[src/rtl/spi_counter.sv]
// rtl/spi_counter.sv - bit/clock-tick counter for the SPI block, wraps at MAX_COUNT with a tc pulse
module spi_counter #(
   parameter int WIDTH     = 8,
   parameter int MAX_COUNT = 255
) (
   input  logic             clk,
   input  logic             rst_n,
   input  logic             enable,
   input  logic             pause,
   output logic [WIDTH-1:0] count,
   output logic             tc,
   output logic             running
);

   localparam logic [WIDTH-1:0] MAX_Q = WIDTH'(MAX_COUNT);

   logic [WIDTH-1:0] count_q, count_d;
   logic             tc_q, tc_d;
   logic             running_q, running_d;

   always_comb begin
      count_d   = count_q;
      tc_d      = 1'b0;
      running_d = 1'b0;
      if (!enable) begin
         count_d = '0;
      end else if (!pause) begin
         running_d = 1'b1;
         if (count_q == MAX_Q) begin
            count_d = '0;
            tc_d    = 1'b1;
         end else if (count_q > MAX_Q) begin
            // Recover silently from a corrupted count: restart without framing a transfer.
            count_d = '0;
         end else begin
            count_d = count_q + 1'b1;
         end
      end
   end

   always_ff @(posedge clk or negedge rst_n) begin
      if (!rst_n) begin
         count_q   <= '0;
         tc_q      <= 1'b0;
         running_q <= 1'b0;
      end else begin
         count_q   <= count_d;
         tc_q      <= tc_d;
         running_q <= running_d;
      end
   end

   assign count   = count_q;
   assign tc      = tc_q;
   assign running = running_q;

endmodule

[config.mk]
export PLATFORM = asap7
export DESIGN_NAME = spi_counter
export DESIGN_NICKNAME = d
export VERILOG_FILES = /design/src/rtl/spi_counter.sv
export SDC_FILE = /design/constraint.sdc
export NUM_CORES = 1
export LEC_CHECK = 0
export CORE_AREA = 1.5 1.5 5.6 5.8
export CORNER = TC
export DETAILED_ROUTE_END_ITERATION = 7
export DIE_AREA = 0 0 7.1 7.3
export DONT_BUFFER_PORTS = 1
export GPL_TIMING_DRIVEN = 0
export SLEW_MARGIN = 20
export SYNTH_ARGS = -nofsm -noshare
export SYNTH_HDL_FRONTEND = slang
export SYNTH_SLANG_ARGS = --single-unit
[constraint.sdc]
# times in ps, capacitances in fF
create_clock -name clk -period 362 [get_ports clk]
set_clock_uncertainty 20 [all_clocks]
set_input_delay 0 -clock clk [delete_from_list [all_inputs] [get_ports clk]]
set_output_delay 0 -clock clk [all_outputs]
set_load 2 [all_outputs]
== Word-level counts from Yosys, hierarchy flattened ==
Cells that the tools add are included.

* Bits in registers: 10
* Output and inout port bits: 10
* Word-level logic and storage cells: 14

* Add/subtract/negate cells: 1
* Equality and inequality tests: 2
* Mux-type cells: 8

{| class="wikitable"
|+ Operators with widths
! operator !! number
|-
| 2-to-1 mux 8 bit || 3
|-
| adder 8 x 1 -> 8 bit, second input constant || 1
|-
| == test 8 bit, second input constant || 1
|-
| 2-to-1 mux 1 bit || 5
|-
| inequality test 2 bit, second input constant || 1
|}

== Logic depth before layout (Yosys ltp) ==
* Word-level depth: 4
* Mapped depth: 4
* Depth with buffers taken out: 3

== Worst setup path before layout ==
No wires, ideal clock.

* Kind: register -> register
* From: reg count_q[3], in the netlist count[3]
* To: reg tc_q, in the netlist tc
* Library setup time: 22.3 ps
* Arrival: 188.6 ps
* Required time: 319.7 ps
* Path slack: 131.1 ps
* Cell stages (with the launch flop): 4
* Path buffers: 0
* Cell sequence: DFFASRHQNx1 -> OR5x1 -> NOR2x1 -> AND5x2

* Cells in the longest elaborated chain, start to end: 4

{| class="wikitable"
|+ Ends and longest elaborated chain
! what !! RTL line !! RTL
|-
| from (decl) || 17 || <nowiki>logic [WIDTH-1:0] count_q, count_d;</nowiki>
|-
| from (signal assigned) || 47 || <nowiki>count_q <= count_d;</nowiki>
|-
| == test 8 bit || 29 || <nowiki>if (count_q == MAX_Q) begin</nowiki>
|-
| 2-to-1 mux 1 bit || 29 ||
|-
| 2-to-1 mux 1 bit || 27 || <nowiki>end else if (!pause) begin</nowiki>
|-
| 2-to-1 mux 1 bit || 25 || <nowiki>if (!enable) begin</nowiki>
|-
| named net tc_d || 18 || <nowiki>logic tc_q, tc_d;</nowiki>
|-
| to (signal assigned) || 48 || <nowiki>tc_q <= tc_d;</nowiki>
|-
| to (decl) || 18 ||
|}

The timed path passes the listed nets, and every way through them passes these cells.
A chain may end at the register's enable or synchronous reset.

== Worst setup path in the final report ==
Same ends and word-level chain as after synthesis.

==> out/metrics.yaml <==
timing:
  fin_crit_ps: 238.5
  fin_crit_sh: 0.6588
  rsz0062_at_grt: "false"
  slew_headroom: 0.8408
  setup_viol: 0
  tns_ps: 0
  slew_viol_final: 0
  hold_viol: 0
  tightestPinTransition_ps: 50.95
  max_freq_ghz: 4.193
grt:
  grt-ovfl-total: 0
  grt_start_max_net_pins: 11
  track_usage: 0.03449
  grt_pass1_vias: 518
  grt_first_pass_wirelength_um: 220
route:
  vias_per_cell: 4.895
  wl_m2_um: 48
  drc: 0
  num_vias: 514
  firstDrtPassIters: 2
  dr.first_iter.drc_count: 13
  m4_wirelength_um: 9
  dr_wl_m3_um: 62
  wl_per_cell_um: 1.219
  drtAntennaViolNets: 0
  wl_um: 128
run_status:
  status: "complete, no violations"
synth:
  ys_seq_area_frac: 0.5210
  synth_cell_types: 19
  yosys_warnings: 1
  ys_seq_elements: 10
  syn_inst: 49
  netlist_area_um2: 7.275
  syn_area_per_cell_um2: 0.1485
critical_path:
  critical_path.cell_chain: "OR5x1, NOR2x1, AND5x2"
  crit_path_start_kind: "flip-flop"
  worstPathRequired_ps: 363
  path_buf_inv: 0
  reg2reg_slack_ps: 124
  cp_slowest_cell: "DFFASRHQNx1"
  max_stage_delay_ps: 75
  cpLargestDelayFamily: "simple AND/OR/NAND/NOR gates"
  endpoint_kind: "flip-flop"
  r2r-start: "count[3]"
  rr_endpoint: "tc"
  path_max_fanout: 5
  worstSetupPathType: "flip-flop to flip-flop"
  reg2reg_depth: 3
  worstPathArrival_ps: 240
flow_run:
  cap_violations: 0
clock_network:
  clk_pin_slew_worst_paths_ps: 17
  cts_resized: 0
  clk_latency_ps: 38
  cts_tree: "done"
  cts_root_buf: "BUFx2"
  cts.sinks: 10
  clockBufferDepth: 2
  htreeDepth: 1
  numCtsBuffers: 3
die:
  dieArea_um2: 51.83
  num_rows: 15
  initial_utilization: 0.4435
  ios: 14
  core-area_um2: 16.40
  die_y_um: 7.300
  die_w_um: 7.100
power_and_ir_drop:
  leakage_uw: 0.006096
  irDropWorstVdd_uv: 1398
  p_per_area_mw_per_mm2: 4869
cells_and_area:
  layout_common_cells: "BUFx2 (19), INVx1 (11), DFFASRHQNx1 (10), TIEHIx1 (10)"
  areaGrowthSynthToFinish_pct: 34.48
  antenna_cells: 0
  layout_commonest_cell: "BUFx2"
  nets: 81
  fin_util: 0.5964
  drive_gt1_frac: 0.3733
placement:
  port_buffers: 0
  dpl.hpwl_um: 94.50
  gp_congestion: 0.4748
hold_path:
  worstHoldPathCells: 4
  hold_path_end: "count[0]"
  worstHoldPathType: "primary input to flip-flop"
  hold_start: "pause"
power breakdown:
group	switching (µW)	internal [µW]	total (µW)
Sequential	0.866	20.0	20.9
Clock	10.2	8.53	18.8
Combinational	4.18	3.82	8.00
sequential cells by signal, summed over array words and instances, names as in the netlist:
| name | count |
|---|---|
| count | 8 |
| tc | 1 |
| running | 1 |
area by class of cell:
| type | instances | area [µm²] |
|---|---|---|
| Buffer | 2 | 0.1458 |
| Tap cell | 30 | 0.8748 |
| Inverter | 11 | 0.4811 |
| Sequential cell | 10 | 3.791 |
| Multi-Input combinational cell | 25 | 2.814 |
| Tie cell | 10 | 0.4374 |
| Timing Repair Buffer | 14 | 1.021 |
| Fill cell | 98 | 6.619 |
| Clock buffer | 3 | 0.2187 |
through the flow:
stage / worst slack (ps) / hold slack (ps) / total power, µW / std cells / cell area, µm²
final: 123.5 / 7.538 / 47.63 / 105 / 9.783
after global routing: 116.0 / 5.727 / 49.72 / 105 / 9.783
after CTS: 122.3 / 5.917 / 47.96 / 105 / 9.783
after detailed placement: 122.2 / -40.93 / 25.95 / 88 / 8.544
after global placement: 121.9 / -40.95 / 25.91 / 88 / 8.544
after floorplan: 131.1 / -41.16 / 25.52 / 58 / 7.669
cells by family after synthesis:
group | share of synthesized area
AOI/OAI and AO/OA | 0.09218
xor gates and xnor gates | 0.04409
buffers and inverters | 0.08617
DFF | 0.5210
other | 0.006012
and+or+nand+nor | 0.2505
cell usage after synthesis:
cell         number  area share
AND2x4            1       0.020
AO21x1            1       0.012
TIEHIx1           1      0.0060
AND5x2            1       0.040
OR5x1             1       0.016
INVx1            11       0.066
XOR2x2            1       0.022
OR4x1             2       0.028
OAI21x1           3       0.048
AND2x2            2       0.024
DFFASRHQNx1      10        0.52
NAND2x1           2       0.024
BUFx2             2       0.020
OR3x1             3       0.036
XNOR2x2           1       0.022
AND3x2            1       0.014
NOR2x1            1       0.012
AND3x1            3       0.036
OA211x2           2       0.032
routing by layer:
metal | vias up | global-route usage | share of wire
M1 | 200 | - | -
M2 | 283 | 0.06615 | 0.38
M3 | 22 | 0.06810 | 0.48
M4 | 9 | 0.01541 | 0.070
M5 | 0 | 0.01951 | 0.070
M6 | 0 | 0 | 0
M7 | - | 0 | 0
how the worst max path moves through the flow:
stage | start | end | slack [ps] | depth (start not counted)
finish | count[3] | tc | 124 | 3
CTS | count[3] | tc | 122 | 3
floorplan | count[3] | tc | 131 | 3
global route | count[3] | tc | 116 | 3
detailed placement | count[3] | tc | 122 | 3
global placement | count[3] | tc | 122 | 3
what timing repair did:
item	in CTS	in global routing
hold buffers	14	0
hold endpoints to repair	20	0
setup buffers	0	0
worst min-delay path: stages:
cell and delay [ps]:
BUFx2 13, BUFx2 22, XOR2x2 28, AND2x2 17
Note: power is estimated with default switching activity, not from simulation.
